### src/rtl/axi4lite_master_if_pkg.sv
// Shared definitions for axi4lite_master_if.
// - FSM state encoding
// - AXI4-Lite response codes
// - default protection value
// - latched request record
package axi4lite_master_if_pkg;

  localparam int DW = 32;
  localparam int SW = DW / 8;

  typedef enum logic [2:0] {
    ST_IDLE,
    ST_WR_REQ,
    ST_WR_RESP,
    ST_RD_REQ,
    ST_RD_RESP,
    ST_DONE
  } state_t;

  localparam logic [1:0] AXI_RESP_OKAY   = 2'b00;
  localparam logic [1:0] AXI_RESP_EXOKAY = 2'b01;
  localparam logic [1:0] AXI_RESP_SLVERR = 2'b10;
  localparam logic [1:0] AXI_RESP_DECERR = 2'b11;

  localparam logic [2:0] AXI_PROT_DEFAULT = 3'b000;

  // Request captured in IDLE; reads only use the address field.
  typedef struct packed {
    logic [31:0]   addr;
    logic [DW-1:0] data;
    logic [SW-1:0] strb;
  } mem_req_t;

  // Anything other than OKAY is reported as a bus error, EXOKAY included.
  function automatic logic resp_is_err(input logic [1:0] resp);
    return resp != AXI_RESP_OKAY;
  endfunction

endpackage

### src/rtl/axi4lite_master_if.sv
// Single-outstanding AXI4-Lite master behind the memory stage.
// Turns level-style load/store requests into one AXI4-Lite transaction at a
// time and stalls the pipeline through write_busy/read_busy until it ends.
//
// Ports
//   clk, rst_n                  core clock, async active-low reset
//   write_start/addr/data/strobe  store request level and payload
//   write_busy                  store in progress (pipeline stall)
//   read_start/addr             load request level and address
//   read_data, read_busy        last completed read data, load stall
//   m_axi_aw*/w*/b*/ar*/r*      AXI4-Lite master channels
//
// Optional macro AXI_RESP_ERR_EN adds bus_error (one-cycle pulse in DONE on
// a non-OKAY response) and bus_error_addr (address of the faulting request).
module axi4lite_master_if
  import axi4lite_master_if_pkg::*;
#(
  parameter int         ADDR_WIDTH = 32,
  parameter int         DATA_WIDTH = 32,
  parameter logic [2:0] AXI_PROT   = AXI_PROT_DEFAULT
) (
  input  logic                    clk,
  input  logic                    rst_n,
  input  logic                    write_start,
  input  logic [31:0]             write_addr,
  input  logic [DATA_WIDTH-1:0]   write_data,
  input  logic [DATA_WIDTH/8-1:0] write_strobe,
  output logic                    write_busy,
  input  logic                    read_start,
  input  logic [31:0]             read_addr,
  output logic [DATA_WIDTH-1:0]   read_data,
  output logic                    read_busy,
`ifdef AXI_RESP_ERR_EN
  output logic                    bus_error,
  output logic [31:0]             bus_error_addr,
`endif
  output logic [ADDR_WIDTH-1:0]   m_axi_awaddr,
  output logic [2:0]              m_axi_awprot,
  output logic                    m_axi_awvalid,
  input  logic                    m_axi_awready,
  output logic [DATA_WIDTH-1:0]   m_axi_wdata,
  output logic [DATA_WIDTH/8-1:0] m_axi_wstrb,
  output logic                    m_axi_wvalid,
  input  logic                    m_axi_wready,
  input  logic [1:0]              m_axi_bresp,
  input  logic                    m_axi_bvalid,
  output logic                    m_axi_bready,
  output logic [ADDR_WIDTH-1:0]   m_axi_araddr,
  output logic [2:0]              m_axi_arprot,
  output logic                    m_axi_arvalid,
  input  logic                    m_axi_arready,
  input  logic [DATA_WIDTH-1:0]   m_axi_rdata,
  input  logic [1:0]              m_axi_rresp,
  input  logic                    m_axi_rvalid,
  output logic                    m_axi_rready
);

  state_t          state_q, state_d;
  mem_req_t        req_q, req_d;
  logic            awvalid_q, awvalid_d;
  logic            wvalid_q, wvalid_d;
  logic            arvalid_q, arvalid_d;
  logic [DW-1:0]   rdata_q, rdata_d;

`ifdef AXI_RESP_ERR_EN
  logic [1:0]      resp_q, resp_d;
  logic [31:0]     err_addr_q, err_addr_d;
`else
  logic            unused_resp;
  assign unused_resp = ^{m_axi_bresp, m_axi_rresp};
`endif

  always_comb begin
    state_d      = state_q;
    req_d        = req_q;
    awvalid_d    = awvalid_q;
    wvalid_d     = wvalid_q;
    arvalid_d    = arvalid_q;
    rdata_d      = rdata_q;
    write_busy   = 1'b0;
    read_busy    = 1'b0;
    m_axi_bready = 1'b0;
    m_axi_rready = 1'b0;
`ifdef AXI_RESP_ERR_EN
    resp_d       = resp_q;
    err_addr_d   = err_addr_q;
`endif
    unique case (state_q)
      ST_IDLE: begin
        // Combinational so the stall lands in the request cycle itself.
        write_busy = write_start;
        read_busy  = read_start & ~write_start;
        if (write_start) begin
          req_d     = '{addr: write_addr, data: write_data, strb: write_strobe};
          awvalid_d = 1'b1;
          wvalid_d  = 1'b1;
          state_d   = ST_WR_REQ;
        end else if (read_start) begin
          req_d.addr = read_addr;
          arvalid_d  = 1'b1;
          state_d    = ST_RD_REQ;
        end
      end
      ST_WR_REQ: begin
        write_busy = 1'b1;
        // AW and W retire independently; leave once neither is pending.
        if (m_axi_awready) awvalid_d = 1'b0;
        if (m_axi_wready)  wvalid_d  = 1'b0;
        if ((!awvalid_q || m_axi_awready) && (!wvalid_q || m_axi_wready))
          state_d = ST_WR_RESP;
      end
      ST_WR_RESP: begin
        write_busy   = 1'b1;
        m_axi_bready = 1'b1;
        if (m_axi_bvalid) begin
          state_d = ST_DONE;
`ifdef AXI_RESP_ERR_EN
          resp_d = m_axi_bresp;
          if (resp_is_err(m_axi_bresp)) err_addr_d = req_q.addr;
`endif
        end
      end
      ST_RD_REQ: begin
        read_busy = 1'b1;
        if (m_axi_arready) begin
          arvalid_d = 1'b0;
          state_d   = ST_RD_RESP;
        end
      end
      ST_RD_RESP: begin
        read_busy    = 1'b1;
        m_axi_rready = 1'b1;
        if (m_axi_rvalid) begin
          rdata_d = m_axi_rdata;
          state_d = ST_DONE;
`ifdef AXI_RESP_ERR_EN
          resp_d = m_axi_rresp;
          if (resp_is_err(m_axi_rresp)) err_addr_d = req_q.addr;
`endif
        end
      end
      // One cycle with both stalls low lets the pipeline retire the
      // instruction that is still presenting its start level.
      ST_DONE: state_d = ST_IDLE;
      default: state_d = ST_IDLE;
    endcase
  end

  always_ff @(posedge clk or negedge rst_n) begin
    if (!rst_n) begin
      state_q    <= ST_IDLE;
      req_q      <= '0;
      awvalid_q  <= 1'b0;
      wvalid_q   <= 1'b0;
      arvalid_q  <= 1'b0;
      rdata_q    <= '0;
`ifdef AXI_RESP_ERR_EN
      resp_q     <= AXI_RESP_OKAY;
      err_addr_q <= '0;
`endif
    end else begin
      state_q    <= state_d;
      req_q      <= req_d;
      awvalid_q  <= awvalid_d;
      wvalid_q   <= wvalid_d;
      arvalid_q  <= arvalid_d;
      rdata_q    <= rdata_d;
`ifdef AXI_RESP_ERR_EN
      resp_q     <= resp_d;
      err_addr_q <= err_addr_d;
`endif
    end
  end

  assign m_axi_awaddr  = req_q.addr[ADDR_WIDTH-1:0];
  assign m_axi_awprot  = AXI_PROT;
  assign m_axi_awvalid = awvalid_q;
  assign m_axi_wdata   = req_q.data;
  assign m_axi_wstrb   = req_q.strb;
  assign m_axi_wvalid  = wvalid_q;
  assign m_axi_araddr  = req_q.addr[ADDR_WIDTH-1:0];
  assign m_axi_arprot  = AXI_PROT;
  assign m_axi_arvalid = arvalid_q;
  assign read_data     = rdata_q;

`ifdef AXI_RESP_ERR_EN
  assign bus_error      = (state_q == ST_DONE) && resp_is_err(resp_q);
  assign bus_error_addr = err_addr_q;
`endif

endmodule
### config.mk
export PLATFORM = asap7
export DESIGN_NAME = axi4lite_master_if
export DESIGN_NICKNAME = d
export VERILOG_FILES = /design/src/rtl/axi4lite_master_if_pkg.sv /design/src/rtl/axi4lite_master_if.sv
export SDC_FILE = /design/constraint.sdc
export NUM_CORES = 1
export LEC_CHECK = 0
export BUFFER_PORTS_ARGS = -buffer_cell BUFx2_ASAP7_75t_R
export CORE_AREA = 1 1 14.4 14.6
export CORNER = BC
export DETAILED_ROUTE_END_ITERATION = 7
export DIE_AREA = 0 0 15.4 15.6
export GPL_ROUTABILITY_DRIVEN = 0
export GPL_TIMING_DRIVEN = 0
export PLACE_DENSITY = 0.74
export SETUP_SLACK_MARGIN = 5.0
export SYNTH_ARGS = -nofsm -noshare
export SYNTH_HDL_FRONTEND = slang
export SYNTH_SLANG_ARGS = --single-unit
### constraint.sdc
# times in ps, capacitances in fF
create_clock -name clk -period 270 [get_ports clk]
set_input_delay 54 -clock clk [delete_from_list [all_inputs] [get_ports clk]]
set_output_delay 54 -clock clk [all_outputs]
set_load 1 [all_outputs]
==> results of run 1 <==
## repair_timing
action                                  in CTS  in global routing
gates cloned                                 0                  0
hold endpoints to repair                     0                  0
endpoints found under the setup margin       1                  1
gates resized for setup                      2                  1
setup buffers                                2                  1
## power breakdown
group          internal (W)  switching [W]
clock network      0.000123       0.000206
registers           0.00102       0.000178
logic              0.000959       0.000783
## kinds of logic after synthesis
| group | count (synthesis) |
|---|---|
| AOI/OAI and AO/OA | 145 |
| DFF | 106 |
| other | 2 |
| buffers and inverters | 213 |
| and+or+nand+nor | 120 |
## flip-flops by register name (all words and copies together), names as in the netlist
register       count
m_axi_araddr      32
m_axi_wdata       32
read_data         32
m_axi_wstrb        4
state_q            3
m_axi_arvalid      1
m_axi_awvalid      1
m_axi_wvalid       1
## per-layer routing
| metal | wire (um) | track usage |
|---|---|---|
| M7 | 0 | 0 |
| M6 | 0 | 0 |
| M5 | 188 | 0.0558 |
| M4 | 266 | 0.0493 |
| M3 | 838 | 0.175 |
| M2 | 686 | 0.218 |
## how the worst max path moves through the flow
| stage | from | endpoint | slack [ps] | depth (start not counted) |
|---|---|---|---|---|
| 6_report | state_q[0] | read_busy | 15 | 6 |
| 5_1_grt | state_q[0] | read_busy | 7 | 6 |
| 4_1_cts | state_q[0] | read_busy | 8 | 6 |
| 3_5_place_dp | state_q[2] | read_busy | 49 | 5 |
| 3_3_place_gp | state_q[2] | read_busy | 47 | 5 |
| 2_1_floorplan | state_q[2] | read_busy | 74 | 4 |
## critical path: cells and delay by family, from the launching register on
| kind | cells | cell delay, ps |
|---|---|---|
| buffers and inverters | 3 | 48 |
| DFF | 1 | 45 |
| and+or+nand+nor | 2 | 38 |
| AOI/OAI and AO/OA | 1 | 20 |
## Yosys cell counts, drive strengths merged (2+ instances only)
master / count
DFFASRHQN: 106
OR4: 3
OAI21: 3
BUF: 72
AND3: 39
NOR2: 34
AOI21: 32
OA21: 2
NAND2: 33
AOI22: 2
OA211: 32
AND2: 6
OR3: 3
AO21: 71
INV: 141
## area by class of cell
| cell class | count | area [sq um] | area share |
|---|---|---|---|
| tap | 100 | 2.92 | 0.0265 |
| buffer | 72 | 6.65 | 0.0604 |
| clock inverter | 5 | 0.656 | 0.00596 |
| timing repair buffer | 284 | 21.2 | 0.193 |
| clock buffer | 11 | 1.22 | 0.0111 |
| multi-input combinational | 265 | 26.1 | 0.237 |
| inverter | 141 | 6.20 | 0.0563 |
| sequential | 106 | 40.2 | 0.365 |
| tie | 112 | 4.90 | 0.0445 |
## through the flow
step                cells  hold slack [ps]   util  setup WS [ps]
floorplan             696             37.1      -           73.9
global placement     1075             39.1  0.595           47.4
detailed placement   1077             39.3  0.599           49.0
CTS                  1095             8.27  0.610           7.53
global route         1096             6.58  0.611           7.10
finish               1096             10.1  0.611           14.9
==> flow_summary.json, run 1 <==
{
  "status": "finished, final reports clean",
  "insertion_delay_ps": 50,
  "worstPathMaxFanout": 10,
  "drt_iter0_markers": 171,
  "finClkSkew_ps": 3.61,
  "synth_simple_gate_area_frac": 0.135,
  "synth_top_area_cell": "DFFASRHQNx1",
  "cts.sink_count": 106,
  "reg2reg_from": "state_q[2]",
  "r2r_end": "read_data[13]",
  "antenna_left": 0,
  "firstDrtPassIters": 3,
  "min-delay-start": "m_axi_wready",
  "final_cell_mix": "BUFx2 (334), INVx1 (139), DFFASRHQNx1 (106), TIEHIx1 (106), AO21x1 (43)",
  "cts_hold_buf": 0,
  "cp.required_ps": 216,
  "synth-xor-area-share": 0,
  "crit_path_end_kind": "primary output",
  "start_kind": "flip-flop",
  "synth_seq_cells": 106,
  "cpMostUsedCell": "BUFx6f",
  "grt_overflow_total": 0,
  "placed_area_sq_um": 108,
  "vias": 6429,
  "ys_warn_count": 1,
  "reg2regPathDepth": 8,
  "io_buffers": 279,
  "holdPathStages": 2,
  "syn_avg_cell_area_sq_um": 0.135,
  "worstHoldEndpoint": "m_axi_wvalid",
  "period_minus_slack_ps": 255,
  "cp.arrival_ps": 201,
  "ios": 290,
  "synthDominantCellAreaShare": 0.508,
  "final_net_count": 1136,
  "drive_gt1_frac": 0.446,
  "cts_root_buffer": "BUFx4",
  "setup_violations": 0,
  "r2r_slack_ps": 71,
  "worstMarginPinSlew_ps": 137,
  "post-route-cell-area_sq_um": 110,
  "synthAdderAreaFrac": 0,
  "syn_area_sq_um": 79.1,
  "cap_violations": 0,
  "crit_type": "reg2out",
  "path_cells": "BUFx6f -> AND3x4 -> BUFx6f -> AND2x2 -> AO221x1 -> BUFx2",
  "synth.area.top_cells": "DFFASRHQNx1 (51%), INVx1 (7.7%), BUFx2 (5.0%), AO21x1 (4.8%), AOI21x1 (4.7%)",
  "initial_utilization": 0.439,
  "vias_per_cell": 5.87,
  "die-area_sq_um": 240,
  "dp_hpwl_um": 1600,
  "ys_async_sr_fraction": 1.00,
  "slew_headroom": 0.571,
  "synth_comb_area_leader": "compound AO/OA/AOI/OAI gates",
  "track_usage": 0.0998,
  "numCtsBuffers": 9,
  "cts_buffer_depth": 2,
  "yosysSeqAreaShare": 0.508,
  "drc": 0,
  "slowest_delay_ps": 45,
  "cts.htree.levels": 3,
  "rsz0062_at_grt": "no",
  "final-hold-violation-count": 0,
  "netlist_instances": 586,
  "p_total_w": 0.00327,
  "fin_crit_sh": 0.945,
  "synth-compound-area-share": 0.194,
  "fmax_mhz": 3920,
  "fp.coreArea_sq_um": 180,
  "cp_slowest_cell": "DFFASRHQNx1",
  "fill_cells": 1085,
  "cts_tree": "built",
  "syn2layout_area_growth_pct": 39.2,
  "worst_ir_drop_vdd_mv": 5.86,
  "antenna_cells": 0,
  "core.rowCount": 50,
  "clkSlewWorstSetupHoldPaths_ps": 22,
  "pwr_density_cell_mw_per_mm2": 29700,
  "grt_pass1_vias": 6123,
  "hold_path_class": "in2reg",
  "grt_max_degree": 41,
  "synth_flop_cell": "DFFASRHQNx1",
  "fin_tns_setup_ps": 0,
  "power.leakage_nw": 53.7,
  "grt_pass1_wl_um": 3100,
  "layout_commonest_cell": "BUFx2",
  "maxSlewViolCount": 0,
  "wl_per_cell_um": 1.81,
  "wirelength_um": 1980,
  "die_w_um": 15.4,
  "synth_cell_types": 29,
  "dieHeight_um": 15.6
}
Power figures use the tool's default switching activity.
==> inputs of run 2 (changes only) <==
--- a/config.mk
+++ b/config.mk
@@ -6,10 +6,10 @@
 export NUM_CORES = 1
 export LEC_CHECK = 0
 export BUFFER_PORTS_ARGS = -buffer_cell BUFx2_ASAP7_75t_R
-export CORE_AREA = 1 1 14.4 14.6
+export CORE_AREA = 0.8 0.8 14.2 14.4
 export CORNER = BC
 export DETAILED_ROUTE_END_ITERATION = 7
-export DIE_AREA = 0 0 15.4 15.6
+export DIE_AREA = 0 0 15 15.2
 export GPL_ROUTABILITY_DRIVEN = 0
 export GPL_TIMING_DRIVEN = 0
 export PLACE_DENSITY = 0.74
==> run 2 against run 1 <==
Clock skew down 0.40 ps. Sequential power is essentially flat. Utilization about the same. Final cell count hardly changed. Die area fell by 5.1%. Largest cell class unchanged.
==> flow_summary.json, run 2 (same netlist as run 1, synthesis figures left out) <==
{
  "setup_violations": 0,
  "grt_max_degree": 35,
  "holdPathStages": 2,
  "die_w_um": 15,
  "insertion_delay_ps": 49,
  "wl_m4_um": 234,
  "vias": 6434,
  "path_cells": "BUFx6f -> AND3x4 -> BUFx6f -> AND2x2 -> AO221x1 -> BUFx2",
  "post-route-cell-area_sq_um": 110,
  "wl_m3_um": 793,
  "antenna_cells": 0,
  "ios": 290,
  "fin_crit_sh": 0.944,
  "cp.required_ps": 216,
  "slowest_delay_ps": 45,
  "worst-path-stages": 6,
  "grt_pass1_wl_um": 2940,
  "final-hold-violation-count": 0,
  "maxSlewViolCount": 0,
  "min-delay-start": "m_axi_awready",
  "crit_path_end_kind": "primary output",
  "reg2regPathDepth": 8,
  "cts.sink_count": 106,
  "crit_type": "reg2out",
  "final_net_count": 1137,
  "io_buffers": 279,
  "dieHeight_um": 15.2,
  "initial_utilization": 0.439,
  "core.rowCount": 50,
  "vias_per_cell": 5.87,
  "grt_overflow_total": 0,
  "reg2reg_from": "state_q[2]",
  "die-area_sq_um": 228,
  "cts_tree": "built",
  "fin_tns_setup_ps": 0,
  "drive_gt1_frac": 0.446,
  "startpoint": "state_q[0]",
  "finClkSkew_ps": 3.21,
  "fmax_mhz": 3920,
  "cts_buffer_depth": 2,
  "wl_per_cell_um": 1.71,
  "power.leakage_nw": 53.9,
  "drt_iter0_markers": 158,
  "cts.htree.levels": 3,
  "cts_root_buffer": "BUFx4",
  "wirelength_um": 1880,
  "cpMostUsedCell": "BUFx6f",
  "track_usage": 0.0997,
  "numCtsBuffers": 9,
  "start_kind": "flip-flop",
  "clkSlewWorstSetupHoldPaths_ps": 22,
  "firstDrtPassIters": 4,
  "placed_area_sq_um": 108,
  "hold_path_class": "in2reg",
  "holdWs_ps": 9.59,
  "cap_violations": 0,
  "antenna_left": 0,
  "cp.arrival_ps": 201,
  "status": "finished, final reports clean",
  "path_buf_inv": 3,
  "dp_hpwl_um": 1510,
  "pwr_density_cell_mw_per_mm2": 29600,
  "worst_ir_drop_vdd_mv": 5.67,
  "period_minus_slack_ps": 255,
  "finalNonFillerCells": 1097,
  "slew_headroom": 0.684,
  "drc": 0,
  "cpLargestDelayFamily": "buffers and inverters",
  "wirelength_m2_um": 653,
  "grt_pass1_vias": 6129,
  "fp.coreArea_sq_um": 180,
  "worstMarginPinSlew_ps": 101,
  "dp_cells": 1078,
  "final_cell_mix": "BUFx2 (334), INVx1 (139), DFFASRHQNx1 (106), TIEHIx1 (106), AO21x1 (43)",
  "syn2layout_area_growth_pct": 39.3,
  "cp_slowest_cell": "DFFASRHQNx1",
  "layout_commonest_cell": "BUFx2",
  "p_total_w": 0.00326,
  "worstPathMaxFanout": 10,
  "rsz0062_at_grt": "no"
}
run 2: cell types whose count changed in the layout (fill, tap and decap cells not counted):
cell | previous run | this run
INVx3 | 3 | 2
BUFx8 | 0 | 1
BUFx12 | 1 | 0
CKINVDCx6p67 | 1 | 0
BUFx16f | 2 | 3
INVx5 | 0 | 2
run 2: final timing paths:
path	endpoint	slack [ps]
hold / removal	m_axi_awvalid	10
setup / recovery	read_busy	15
setup reg to reg	read_data[14]	69
hold reg to reg	m_axi_araddr[13]	39
min in group asynchronous	m_axi_araddr[8]	12
max in group asynchronous	read_data[1]	170
run 2: per-layer routing:
metal | track usage | share of wire | vias to the layer above
M4 | 0.0383 | 0.12 | 186
M3 | 0.174 | 0.42 | 503
M5 | 0.0629 | 0.10 | 0
M7 | 0 | 0 | -
M1 | - | - | 2481
M6 | 0 | 0 | 0
M2 | 0.224 | 0.35 | 3264
run 2: layout make-up:
type	count	area (sq um)
tie	112	4.90
sequential	106	40.2
multi-input combinational	265	26.1
timing repair buffer	285	21.6
clock inverter	5	0.437
fill	1085	69.9
clock buffer	11	1.17
buffer	72	6.65
tap	100	2.92
inverter	141	6.20
run 2: report_power, final:
group	switching (W)	internal, W	leakage, nW	total, W
combinational	0.000776	0.000961	40.3	0.00174
sequential	0.000180	0.00102	12.4	0.00120
clock	0.000202	0.000114	1.21	0.000316
total	0.00116	0.00210	53.9	0.00326
run 2: through the flow:
step,setup slack (ps),utilization
2_1_floorplan,73.9,-
3_3_place_gp,46.8,0.595
3_5_place_dp,47.3,0.600
4_1_cts,6.25,0.611
5_1_grt,7.56,0.612
6_report,15.1,0.612
run 2: worst register-to-register path: cells and delay by family, from the launching register on:
| family | cells | stage delay (ps) |
|---|---|---|
| buffers and inverters | 5 | 85 |
| and+or+nand+nor | 2 | 35 |
| DFF | 1 | 49 |
| AOI/OAI and AO/OA | 1 | 19 |
run 2: timing repair:
action / CTS / global route
resized for setup: 2 / 1
hold buffers: 0 / 0
pin swaps: 0 / 0
setup buffers: 2 / 1
endpoints found under the setup margin: 1 / 1
==> inputs of run 3 (changes only) <==
==> constraint.sdc (replaced) <==
# times in ps, capacitances in fF
create_clock -name clk -period 270 [get_ports clk]
set_input_delay 0 -clock clk [delete_from_list [all_inputs] [get_ports clk]]
set_output_delay 0 -clock clk [all_outputs]
set_load 1 [all_outputs]
==> run 3 against run 2 <==
Critical path depth is 1 lower. Worst setup slack better by 29 ps. Final cell count increased by 41%. Design area increased by 30%. Clock power is 2% higher. Sequential power barely moved. Sequential share of layout area down 8.3 points. Routed wire length increased by 43%. Sequential cell count unchanged. Non-clock buffer count grew 449. Global-route usage is 1.9 points higher. First-iteration DRC count increased by 13%. Critical path type unchanged.
==> flow_summary.json, run 3 (same netlist as run 1, synthesis figures left out) <==
{
  "status": "finished, final reports clean",
  "dieHeight_um": 15.2,
  "start_kind": "flip-flop",
  "ctsResizeCount": 0,
  "antenna_left": 0,
  "ios": 290,
  "crit_path_end_kind": "primary output",
  "fill_cells": 777,
  "cts_tree": "built",
  "path_cells": "AND3x1 -> BUFx3 -> AND2x2 -> AO221x1 -> BUFx2",
  "vias_per_cell": 5.73,
  "final_net_count": 1586,
  "cts.sink_count": 106,
  "track_usage": 0.119,
  "setup_violations": 0,
  "worst_ir_drop_vdd_mv": 6.93,
  "rsz0062_at_grt": "no",
  "drc": 0,
  "fmax_mhz": 4420,
  "period_minus_slack_ps": 226,
  "die_w_um": 15,
  "pwr_density_cell_mw_per_mm2": 26400,
  "final-hold-violation-count": 0,
  "fin_tns_setup_ps": 0,
  "slew_headroom": 0.744,
  "power.leakage_nw": 74.7,
  "grt_overflow_total": 0,
  "die-area_sq_um": 228,
  "grt_max_degree": 35,
  "syn2layout_area_growth_pct": 80.4,
  "worstMarginPinSlew_ps": 82.1,
  "worstPathMaxFanout": 10,
  "grt_pass1_vias": 7422,
  "wirelength_um": 2670,
  "crit_type": "reg2out",
  "cp.arrival_ps": 226,
  "final_cell_mix": "BUFx2 (786), INVx1 (139), DFFASRHQNx1 (106), TIEHIx1 (106), AO21x1 (43)",
  "layout_commonest_cell": "BUFx2",
  "maxSlewViolCount": 0,
  "path_buf_inv": 2,
  "wl_per_cell_um": 1.73,
  "cpLargestDelayFamily": "flip-flops",
  "cap_violations": 0,
  "cp_slowest_cell": "DFFASRHQNx1",
  "initial_utilization": 0.439,
  "core.rowCount": 50,
  "cp.required_ps": 270,
  "slowest_delay_ps": 63,
  "vias": 8866,
  "insertion_delay_ps": 49,
  "multiInputGateArea_sq_um": 26.0,
  "antenna_cells": 0,
  "drive_gt1_frac": 0.618,
  "seqCellArea_sq_um": 40.2,
  "finClkSkew_ps": 3.69,
  "dp_hpwl_um": 1510,
  "drt_iter0_markers": 179,
  "cts.htree.levels": 3,
  "firstDrtPassIters": 4,
  "io_buffers": 279,
  "grt_pass1_wl_um": 3500,
  "numCtsBuffers": 9,
  "cts_root_buffer": "BUFx4",
  "fin_crit_sh": 0.837,
  "fp.coreArea_sq_um": 180,
  "cts_buffer_depth": 2,
  "clkSlewWorstSetupHoldPaths_ps": 23,
  "hold_path_class": "in2reg",
  "final_util": 0.792
}
## run 3: cell types whose count changed in the layout (fill, tap and decap cells not counted)
cell / before / now
BUFx6f: 6 / 5
AND3x1: 38 / 39
BUFx2: 334 / 786
BUFx3: 8 / 6
AND3x4: 1 / 0
## run 3: routing by layer
metal / GRT usage / vias to the layer above / wire length, um
M1: - / 3379 / -
M2: 0.244 / 4495 / 808
M3: 0.238 / 783 / 1410
M4: 0.0388 / 207 / 291
M5: 0.0635 / 2 / 163
M6: 0 / 0 / 0
M7: 0 / - / 0
## run 3: timing repair
item / in CTS / in global routing
endpoints found under the setup margin: 0 / 0
setup buffers: 0 / 0
hold buffers: 221 / 231
hold endpoints to repair: 140 / 68
## run 3: path summary, 6_finish.rpt
check	slack (ps)	from	to	cells after the start
worst min-delay path	3	m_axi_bvalid	state_q[1]	6
max in group asynchronous	215	rst_n	read_data[19]	7
worst min register to register	49	m_axi_wstrb[3]	m_axi_wstrb[3]	2
worst max register to register	52	state_q[2]	m_axi_araddr[17]	7
worst max-delay path	44	state_q[2]	read_busy	5
min in group asynchronous	3	rst_n	m_axi_araddr[8]	5
## run 3: power breakdown
group / switching, W / internal, W / total (W)
logic: 0.000936 / 0.00128 / 0.00222
clock network: 0.000208 / 0.000114 / 0.000322
registers: 0.000199 / 0.00102 / 0.00122
## run 3: layout make-up
type,instances,area share
Inverter,141,0.0434
Tie cell,112,0.0343
Clock inverter,5,0.00307
Sequential cell,106,0.282
Timing Repair Buffer,734,0.380
Tap cell,100,0.0204
Clock buffer,11,0.00818
Buffer,72,0.0462
Multi-Input combinational cell,265,0.182
## run 3: stage by stage
step	total power (W)	cell area [sq um]	hold WS (ps)	setup WS (ps)	cells
after floorplan	0.00233	83.9	-16.9	89.1	696
after global placement	0.00293	107	9.51	73.0	1075
after detailed placement	0.00295	108	10.0	73.1	1078
after CTS	0.00346	126	-28.2	43.6	1315
after global routing	0.00388	143	1.38	35.6	1546
final	0.00376	143	3.03	44.0	1546
## run 3: worst reg2reg max path: stages (launching register included)
cell and delay (ps):
DFFASRHQNx1 63, AND3x1 29, OA21x2 22, BUFx2 24
OA211x2 31, BUFx2 15, AOI21x1 9, BUFx2 14
